[src/rtl/mem_access_stage.sv]
// mem_access_stage: memory-access (M) stage of the 5-stage pipeline.
//
// Takes the M-stage control/data from the EX/MEM register, drives a variable-latency data memory
// through a req/ack handshake, stalls the upstream pipeline while an access is outstanding, and
// holds the MEM/WB boundary register that feeds the register-file write port.
//
// Optional feature: define MEM_TIMEOUT_EN to build a watchdog that force-completes an access
// (as a bubble) after TIMEOUT_CYCLES BUSY cycles without ack and sets the sticky mem_err flag.
// Without the macro no counter is built, BUSY waits indefinitely and mem_err is tied to 0.
//
// Ports:
//   clk, reset                      clock, synchronous active-high reset
//   RegWriteM, MemToRegM, MemWriteM M-stage control bits
//   ALUOutM, DbM, RdM               address/result, store data, destination register
//   mem_req, mem_we                 memory request valid, 1 = store / 0 = load
//   mem_addr, mem_wdata             memory address (ALUOutM), store data (DbM)
//   mem_ack, mem_rdata              access complete, load data (valid with ack)
//   StallM                          hold EX/MEM and all earlier stages
//   RegWriteW, MemToRegW            W-stage control bits (registered)
//   ReadDataW, ALUOutW, RdW         W-stage data (registered)
//   mem_err                         sticky watchdog flag

module mem_access_stage #(
    parameter int unsigned TIMEOUT_CYCLES = 16
) (
    input  logic        clk,
    input  logic        reset,

    input  logic        RegWriteM,
    input  logic        MemToRegM,
    input  logic        MemWriteM,
    input  logic [63:0] ALUOutM,
    input  logic [63:0] DbM,
    input  logic [4:0]  RdM,

    output logic        mem_req,
    output logic        mem_we,
    output logic [63:0] mem_addr,
    output logic [63:0] mem_wdata,
    input  logic        mem_ack,
    input  logic [63:0] mem_rdata,

    output logic        StallM,

    output logic        RegWriteW,
    output logic        MemToRegW,
    output logic [63:0] ReadDataW,
    output logic [63:0] ALUOutW,
    output logic [4:0]  RdW,

    output logic        mem_err
);

    typedef enum logic {
        StIdle,
        StBusy
    } state_e;

    state_e state_q;

    logic mem_op;
    logic busy;
    logic timeout_fire;

    assign mem_op = MemToRegM | MemWriteM;
    assign busy   = (state_q == StBusy);

`ifdef MEM_TIMEOUT_EN
    // Counter holds the number of ack-less BUSY cycles already completed; it only needs to reach
    // TIMEOUT_CYCLES-1 because the firing cycle itself is the last one counted.
    localparam int unsigned CntW = (TIMEOUT_CYCLES > 1) ? $clog2(TIMEOUT_CYCLES) : 1;

    logic [CntW-1:0] cnt_q;
    logic            err_q;

    assign timeout_fire = busy & ~mem_ack & (cnt_q == CntW'(TIMEOUT_CYCLES - 1));
    assign mem_err      = err_q;

    always_ff @(posedge clk) begin
        if (reset) begin
            cnt_q <= '0;
            err_q <= 1'b0;
        end else begin
            // Cleared while IDLE so every BUSY episode starts counting from zero.
            if (!busy || mem_ack || timeout_fire) begin
                cnt_q <= '0;
            end else begin
                cnt_q <= cnt_q + 1'b1;
            end
            if (timeout_fire) begin
                err_q <= 1'b1;
            end
        end
    end
`else
    logic unused_timeout_cfg;

    assign unused_timeout_cfg = ^TIMEOUT_CYCLES;
    assign timeout_fire       = 1'b0;
    assign mem_err            = 1'b0;
`endif

    // Memory port and stall are purely combinational from state and M inputs; mem_ack only feeds
    // StallM, never mem_req.
    always_comb begin
        mem_req   = busy;
        mem_we    = busy & MemWriteM;
        mem_addr  = ALUOutM;
        mem_wdata = DbM;
        if (busy) begin
            StallM = ~(mem_ack | timeout_fire);
        end else begin
            StallM = mem_op;
        end
    end

    // FSM plus MEM/WB register. Every path not explicitly capturing an op writes a bubble.
    always_ff @(posedge clk) begin
        if (reset) begin
            state_q   <= StIdle;
            RegWriteW <= 1'b0;
            MemToRegW <= 1'b0;
            ReadDataW <= '0;
            ALUOutW   <= '0;
            RdW       <= '0;
        end else begin
            RegWriteW <= 1'b0;
            MemToRegW <= 1'b0;
            ReadDataW <= '0;
            ALUOutW   <= '0;
            RdW       <= '0;
            case (state_q)
                StIdle: begin
                    if (mem_op) begin
                        state_q <= StBusy;
                    end else begin
                        RegWriteW <= RegWriteM;
                        ALUOutW   <= ALUOutM;
                        RdW       <= RdM;
                    end
                end
                StBusy: begin
                    if (mem_ack) begin
                        state_q   <= StIdle;
                        RegWriteW <= RegWriteM;
                        MemToRegW <= MemToRegM;
                        ReadDataW <= MemWriteM ? 64'd0 : mem_rdata;
                        ALUOutW   <= ALUOutM;
                        RdW       <= RdM;
                    end else if (timeout_fire) begin
                        state_q <= StIdle;
                    end
                end
                default: begin
                    state_q <= StIdle;
                end
            endcase
        end
    end

endmodule

[config.mk]
export PLATFORM = ihp-sg13g2
export DESIGN_NAME = mem_access_stage
export DESIGN_NICKNAME = d
export VERILOG_FILES = /design/src/rtl/mem_access_stage.sv
export SDC_FILE = /design/constraint.sdc
export NUM_CORES = 1
export LEC_CHECK = 0
export ABC_AREA = 0
export BUFFER_PORTS_ARGS = -buffer_cell sg13g2_buf_2
export CORE_ASPECT_RATIO = 0.9
export CORE_MARGIN = 20
export CORE_UTILIZATION = 39
export DETAILED_ROUTE_END_ITERATION = 16
export GPL_TIMING_DRIVEN = 0
export PLACE_DENSITY_LB_ADDON = 0.3
export REMOVE_ABC_BUFFERS = 1
export SYNTH_ARGS = -nofsm -noshare
export SYNTH_HDL_FRONTEND = slang
export SYNTH_SLANG_ARGS = --single-unit
[constraint.sdc]
create_clock -name clk -period 0.8 [get_ports clk]
set_input_delay 0.04 -clock clk [delete_from_list [all_inputs] [get_ports clk]]
set_output_delay 0.04 -clock clk [all_outputs]
set_load 0.03 [all_outputs]
==> results of run 1 <==
## through the flow
stage,std cells,power (uW),instance area [sq um],setup TNS (ns),utilization [%]
6_report,1166,20300,19500,-18.17,71.3
5_1_grt,1166,20800,19500,-23.30,71.3
4_1_cts,1162,20200,19100,-16.72,70.0
3_5_place_dp,953,11000,13900,-56.77,51.0
3_3_place_gp,890,11000,13500,-482.62,49.3
2_1_floorplan,550,10100,10400,-323.17,-
## final timing paths
path              depth (start not counted)          end
setup / recovery                          6       StallM
hold reg to reg                           3       RdW[0]
hold / removal                            4       RdW[0]
setup reg to reg                          8  ALUOutW[42]
## layer usage
metal | vias up | routed length [um]
Metal5 | - | 1650
Metal1 | 2838 | -
Metal3 | 167 | 19200
Metal2 | 2603 | 18300
Metal4 | 32 | 1010
## cell families after synthesis
family,synth area share (%)
simple gates,15.7
flops,60.8
buf+inv,17.5
compound gates,5.80
other cells,0.133
## power by group through the flow
stage	combinational (uW)	clock, uW	sequential, uW
after floorplan	397	0	9720
after global placement	1410	0	9550
final	2390	8430	9480
after detailed placement	1440	0	9550
after CTS	2230	8490	9480
after global routing	2520	8840	9490
## registers in the layout (all words and copies together), names as in the netlist
signal / cells
ALUOutW: 64
MemToRegW: 1
RdW: 5
ReadDataW: 64
RegWriteW: 1
mem_req: 1
## worst max-delay path, stage by stage, from the launching register on
cell and delay, ns:
dfrbpq_2 0.19, or3_1 0.16, buf_8 0.09, buf_16 0.07
buf_16 0.07, and2_2 0.09, buf_8 0.08
## area by class of cell
class / instances / area share [%]
tie cells: 137 / 5.10
clock buffers: 49 / 7.72
repair buffers: 559 / 37.1
inverters: 66 / 1.84
clock inverters: 8 / 0.224
flip-flops and latches: 136 / 34.2
multi-input cells: 211 / 13.8
## repair_timing
action | CTS | global route
setup buffers | 18 | 10
pin swaps | 4 | 12
endpoints found under the setup margin | 138 | 138
gates resized for setup | 174 | 52
hold endpoints to repair | 135 | 1
## cells in the final DEF, fill, tap and decap left out, types with 3 or more instances in the layout
cell type,synthesis,routed
nor3_2,60,65
tiehi,1,136
buf_1,136,33
buf_2,15,346
a21oi_1,70,17
inv_1,66,74
nand2b_1,70,70
dfrbpq_1,136,135
buf_4,8,3
a21oi_2,0,53
dlygate4sd3_1,0,135
buf_8,2,47
buf_16,6,44
==> results.json, run 1 <==
{
  "wl_um": 40200,
  "metal4_usage_pct": 0.365,
  "required_ns": 0.76,
  "crit_arrival_ns": 1.12,
  "fill_cells": 1076,
  "areaGrowthSynthToFinish_pct": 77.9,
  "critical_path.max_fanout": 3,
  "skew_ns": 0.00731,
  "fin_crit_ns": 1.16,
  "die_w_um": 217,
  "final-hold-violation-count": 1,
  "initial_core_util_pct": 40.1,
  "htree_num_levels": 5,
  "p_switching_uw": 3670,
  "insertion_delay_ns": 0.37,
  "grt.metal2_usage_pct": 25.3,
  "cap_violations": 0,
  "power.density_nw_per_um2": 1040,
  "yosysSeqAreaShare_pct": 60.8,
  "via_per_inst": 4.84,
  "fin_ws_ns": -0.361,
  "synth_commonest_cells": "buf_1 (136), dfrbpq_1 (136), a21oi_1 (70), nand2b_1 (70), inv_1 (66)",
  "row_count": 41,
  "diodes": 0,
  "grt_usage_pct": 12.0,
  "drv_fanout": 1,
  "drtIter0Drc": 271,
  "cp-start-kind": "flip-flop",
  "hold_start": "mem_ack",
  "switching_share_pct": 18.1,
  "combPwrFrac_pct": 11.8,
  "end_kind": "primary output",
  "leakage_uw": 0.721,
  "setup_violations": 138,
  "fmax_ghz": 0.861,
  "dp_hpwl_um": 28800,
  "use_metal3_pct": 20.9,
  "violations": "hold timing, fanout limit, setup timing",
  "post-route-drc-count": 0,
  "seq_area_sq_um": 6660,
  "syn_avg_cell_area_sq_um": 18.8,
  "cp-startpoint": "mem_req",
  "synth_top_area_share_pct": 60.8,
  "die-area_sq_um": 43100,
  "core_area_sq_um": 27300,
  "gp_congestion": 0.657,
  "worst-setup-path-type": "reg2out",
  "clockRootBuffer": "buf_8",
  "cts_sinks": 136,
  "taps": 0,
  "yosys-top-cells-area": "dfrbpq_1 (61%), buf_1 (9.0%), nor3_2 (8.9%)",
  "pre_cts_ws_ns": -0.687,
  "internal-power_uw": 16600,
  "grt_max_degree": 17,
  "die-height_um": 199,
  "firstDrtPassIters": 4,
  "r2r_start": "mem_req",
  "cts-buffers-inserted": 49,
  "worstMarginPinSlew_ns": 0.264,
  "r2r_setup_slack_ns": -0.22,
  "rsz0062_at_grt": "yes",
  "fin_hold_ws_ns": -0.0225,
  "finalMaxSlewViolations": 0,
  "vias": 5640,
  "peakVddDrop_v": 0.0135,
  "synth-main-ff-cell": "dfrbpq_1",
  "drive_gt1_share_pct": 48.1,
  "cts_tree": "done",
  "slew_headroom_pct": 89.5,
  "grt_most_used_layer": "Metal2",
  "mappedNetlistArea_sq_um": 10900,
  "ios": 470,
  "nNetsFinal": 1363,
  "wire_per_inst_um": 34.5,
  "cts_max_path_buffers": 3,
  "first_global_vias": 6242,
  "grt_pass1_wl_um": 54700,
  "min_period_over_period_pct": 145,
  "cts_hold_buf": 135,
  "pwr-share-seq_pct": 46.7,
  "grt-ovfl-total": 0,
  "synth.distinct_cells": 18,
  "clk_pin_slew_ns": 0.02,
  "outcome": "finished with violations",
  "yosysTopAreaCell": "dfrbpq_1",
  "port_buffers": 340,
  "min_path_type": "in2reg",
  "ant_nets": 0,
  "clkPwrFrac_pct": 41.5,
  "ys_warn_count": 1,
  "multi_input_area_sq_um": 2690,
  "grt_antenna_before_repair": 0,
  "ys_seq_elements": 136,
  "syn_inst": 582
}
No activity file was read; power rests on OpenSTA's default activity.
==> inputs of run 2 (changes only) <==
Settings changed: CORE_ASPECT_RATIO 0.9 to not set, CTS_CLUSTER_DIAMETER set to 200.
==> results.json, run 2 (synthesized netlist as in run 1, its figures left out) <==
{
  "die-area_sq_um": 43100,
  "r2r_setup_slack_ns": -0.25,
  "skew_ns": 0.00595,
  "vias": 5553,
  "cp-start-kind": "flip-flop",
  "initial_core_util_pct": 40.3,
  "areaGrowthSynthToFinish_pct": 75.7,
  "cts_sinks": 136,
  "top_regs": "ALUOutW x64, ReadDataW x64, RdW x5",
  "whs_path_depth": 5,
  "die-height_um": 208,
  "rsz0062_at_grt": "yes",
  "final-hold-violation-count": 0,
  "final_common_cell": "buf_2",
  "outcome": "finished with violations",
  "diodes": 0,
  "cap_violations": 0,
  "gp_congestion": 0.656,
  "dp_hpwl_um": 28600,
  "worst-setup-path-type": "reg2out",
  "peakVddDrop_v": 0.0155,
  "row_count": 43,
  "setup_violations": 106,
  "wl_um": 39800,
  "drive_gt1_share_pct": 48.1,
  "wire_per_inst_um": 34.3,
  "critical_path.max_fanout": 3,
  "crit_arrival_ns": 1.09,
  "first_global_vias": 6028,
  "cts_max_path_buffers": 3,
  "die_w_um": 208,
  "min_path_type": "in2reg",
  "cts_tree": "done",
  "post-route-drc-count": 0,
  "nNetsFinal": 1357,
  "fin_hold_ws_ns": 0.0294,
  "grt_usage_pct": 11.8,
  "drtIter0Drc": 207,
  "ant_nets": 0,
  "port_buffers": 340,
  "finalMaxSlewViolations": 0,
  "fin_ws_ns": -0.328,
  "leakage_uw": 0.714,
  "slew_headroom_pct": 93.1,
  "finalSetupTns_ns": -9.28,
  "htree_num_levels": 5,
  "violations": "fanout limit, setup timing",
  "r2r_cells": 8,
  "final_cell_mix": "buf_2 (347), tiehi (136), dlygate4sd3_1 (136), dfrbpq_1 (135), inv_1 (74)",
  "min_period_over_period_pct": 141,
  "firstDrtPassIters": 4,
  "fin_crit_ns": 1.13,
  "fmax_ghz": 0.887,
  "drv_fanout": 1,
  "cts-buffers-inserted": 49,
  "ios": 470,
  "worstMarginPinSlew_ns": 0.173,
  "end_kind": "primary output",
  "clk_pin_slew_ns": 0.03,
  "insertion_delay_ns": 0.36,
  "grt-ovfl-total": 0,
  "taps": 0,
  "grt_pass1_wl_um": 53300,
  "power.density_nw_per_um2": 1050,
  "grt_antenna_before_repair": 0,
  "grt_max_degree": 17,
  "via_per_inst": 4.79,
  "required_ns": 0.76,
  "core_area_sq_um": 27200,
  "clockRootBuffer": "buf_8"
}
## run 2: changes by cell type in the layout (fill, tap and decap cells not counted), sizes merged
| cell | before | now |
|---|---|---|
| dlygate4sd3 | 135 | 136 |
| buf | 473 | 466 |
## run 2: worst max-delay path, stage by stage, from the launching register on
cell	delay [ns]
dfrbpq_2	0.20
or3_2	0.19
buf_8	0.09
buf_16	0.07
and2_1	0.08
buf_8	0.09
## run 2: through the flow
step	utilization [%]	power [uW]	std cells	area (sq um)	worst slack, ns
after CTS	68.9	20100	1154	18700	-0.329
after global placement	49.6	10900	890	13500	-3.67
after floorplan	-	10100	550	10400	-2.46
after detailed placement	51.3	11000	954	13900	-0.860
after global routing	70.9	20800	1160	19200	-0.382
final	70.9	20300	1160	19200	-0.328
## run 2: final timing paths
path	startpoint	end
hold reg to reg	mem_req	RdW[4]
hold / removal	mem_ack	RdW[4]
setup / recovery	mem_req	StallM
setup reg to reg	mem_req	ALUOutW[18]
## run 2: repair_timing
action,CTS,global route
setup buffers,11,8
pin swaps,10,7
resized for setup,151,62
hold buffers,136,0
hold endpoints to repair,135,0
setup endpoints to repair,138,122
## run 2: area by class of cell
cell class | instances | area (sq um)
timing repair buffer | 553 | 7060
clock inverter | 8 | 43.5
tie | 137 | 994
inverter | 66 | 359
sequential | 136 | 6660
clock buffer | 49 | 1500
fill | 1111 | 7910
multi-input combinational | 211 | 2620
## run 2: where the power goes
group | internal [uW] | switching (uW)
clock | 5950 | 2500
sequential | 9450 | 34.0
combinational | 1190 | 1130
total | 16600 | 3670
## run 2: layer usage
layer / global-route usage, % / wire, um
Metal5: 2.45 / 2140
Metal2: 25.0 / 18300
Metal4: 0.458 / 784
Metal3: 19.7 / 18600
==> inputs of run 3 (changes only) <==
Settings changed: ABC_AREA 0 to 1, CORE_UTILIZATION 39 to 38.
==> results.json, run 3 <==
{
  "fin_ws_ns": -0.234,
  "leakage_uw": 0.702,
  "finalMaxSlewViolations": 0,
  "yosysTopAreaCell": "dfrbpq_1",
  "cts_sinks": 136,
  "pre_cts_ws_ns": -0.915,
  "min_path_type": "in2reg",
  "top_regs": "ALUOutW x64, ReadDataW x64, RdW x5",
  "critical_path.max_stage_delay_ns": 0.19,
  "total_power_uw": 20300,
  "final_cell_mix": "buf_2 (344), dlygate4sd3_1 (142), tiehi (136), dfrbpq_1 (135), inv_1 (73)",
  "cts-buffers-inserted": 49,
  "drtIter0Drc": 284,
  "wl_metal2_um": 19100,
  "core_area_sq_um": 26900,
  "first_global_vias": 6339,
  "wl_metal3_um": 18800,
  "cp-start-kind": "flip-flop",
  "die_w_um": 206,
  "drv_fanout": 1,
  "clk_pin_slew_ns": 0.03,
  "synth-main-ff-cell": "dfrbpq_1",
  "dp_hpwl_um": 27000,
  "r2r_cells": 7,
  "drive_gt1_share_pct": 49.0,
  "syn_inst": 584,
  "row_count": 43,
  "gp_congestion": 0.661,
  "grt_antenna_before_repair": 0,
  "grt-ovfl-total": 0,
  "yosysSeqAreaShare_pct": 63.7,
  "initial_core_util_pct": 38.9,
  "ios": 470,
  "synth_top_area_share_pct": 63.7,
  "ys_seq_elements": 136,
  "outcome": "finished with violations",
  "port_buffers": 340,
  "final_area_sq_um": 19400,
  "worstMarginPinSlew_ns": 0.273,
  "die-height_um": 206,
  "placed_area_sq_um": 13700,
  "cts_hold_buf": 142,
  "crit_arrival_ns": 0.99,
  "syn_avg_cell_area_sq_um": 17.9,
  "fill_cells": 1043,
  "wl_um": 40300,
  "wire_per_inst_um": 34.4,
  "clockRootBuffer": "buf_8",
  "yosys-top-cells-area": "dfrbpq_1 (64%), buf_1 (10%), nor3_2 (7.8%)",
  "cap_violations": 0,
  "cts_tree": "done",
  "die-area_sq_um": 42400,
  "min_period_over_period_pct": 129,
  "synth.distinct_cells": 14,
  "end_kind": "primary output",
  "worst-setup-path-type": "reg2out",
  "whs_path_depth": 4,
  "grt_usage_pct": 12.4,
  "areaGrowthSynthToFinish_pct": 85.3,
  "grt_max_degree": 17,
  "setup_violations": 127,
  "final_common_cell": "buf_2",
  "ys_warn_count": 1,
  "insertion_delay_ns": 0.37,
  "wl_metal4_um": 850,
  "vias": 5789,
  "power.density_nw_per_um2": 1040,
  "fmax_ghz": 0.967,
  "via_per_inst": 4.95,
  "diodes": 0,
  "firstDrtPassIters": 4,
  "required_ns": 0.76,
  "final-hold-violation-count": 4,
  "violations": "hold timing, fanout limit, setup timing",
  "synth_commonest_cells": "buf_1 (146), dfrbpq_1 (136), nand2_1 (74)",
  "peakVddDrop_v": 0.0136,
  "critical_path.max_fanout": 3,
  "ant_nets": 0,
  "nNetsFinal": 1367,
  "crit_slowest_cell": "dfrbpq_2",
  "cp_top_family": "buffers and inverters",
  "fin_hold_ws_ns": -0.0407,
  "htree_num_levels": 5,
  "mappedNetlistArea_sq_um": 10500,
  "cp_num_buf_inv": 4,
  "yosysMostFrequentCell": "buf_1",
  "post-route-drc-count": 0,
  "routed.top_layer": "Metal5",
  "fin_crit_ns": 1.03,
  "taps": 0,
  "grt_pass1_wl_um": 55300,
  "skew_ns": 0.00476,
  "slew_headroom_pct": 89.1,
  "crit_cells": 7,
  "cts_max_path_buffers": 3,
  "rsz0062_at_grt": "yes",
  "crit_chain": "nor2_2, nand2_2, buf_8, buf_16, nand2_2, inv_2, buf_8"
}
-- run 3: per-stage QoR --
step	TNS, ns	utilization [%]	std cells
final	-15.29	72.1	1170
after global routing	-21.54	72.1	1170
after CTS	-17.85	72.0	1171
after detailed placement	-104.23	50.9	953
after global placement	-334.72	49.3	893
after floorplan	-179.69	-	553
-- run 3: cell type report --
type | instances | area [sq um] | area share (%)
tie | 137 | 994 | 5.13
sequential | 136 | 6660 | 34.4
multi-input combinational | 212 | 2570 | 13.3
timing repair buffer | 560 | 7240 | 37.3
inverter | 68 | 379 | 1.95
clock inverter | 8 | 43.5 | 0.224
clock buffer | 49 | 1500 | 7.75
-- run 3: power breakdown --
| group | total [uW] | switching, uW | internal [uW] |
|---|---|---|---|
| logic | 2280 | 1160 | 1130 |
| registers | 9480 | 34.2 | 9450 |
| clock network | 8490 | 2540 | 5950 |
| total | 20300 | 3730 | 16500 |
-- run 3: cells by family (layout without fill, tap and decap cells) --
logic type	count (synthesis)	after routing	share of synthesized area [%]
buffers and inverters	234	685	15.7
flip-flops	136	136	63.7
AO/OA/AOI/OAI	70	70	6.07
other	2	137	0.139
AND/OR/NAND/NOR	142	142	14.4
-- run 3: worst paths after layout --
kind,start,to,slack [ns]
min reg2reg,mem_req,ALUOutW[30],0.41
min,mem_ack,ALUOutW[30],-0.04
max reg2reg,mem_req,ReadDataW[5],-0.21
max,mem_req,StallM,-0.23
-- run 3: worst register-to-register path, stage delays in order (launching register included) --
cell and delay, ns:
dfrbpq_2 0.20, buf_2 0.09, nand3_1 0.13, buf_8 0.13, buf_2 0.09, buf_16 0.08
buf_16 0.08, nor3_2 0.08
-- run 3: layer usage --
metal / up-vias / track usage, %
Metal5: - / 1.74
Metal4: 28 / 0.488
Metal3: 149 / 20.3
Metal2: 2776 / 27.8
Metal1: 2836 / -
-- run 3: repair_timing --
item | CTS | global route
endpoints found under the setup margin | 138 | 136
endpoints found under the hold margin | 136 | 4
setup buffers | 27 | 5
pin swaps | 4 | 5
resized for setup | 221 | 15
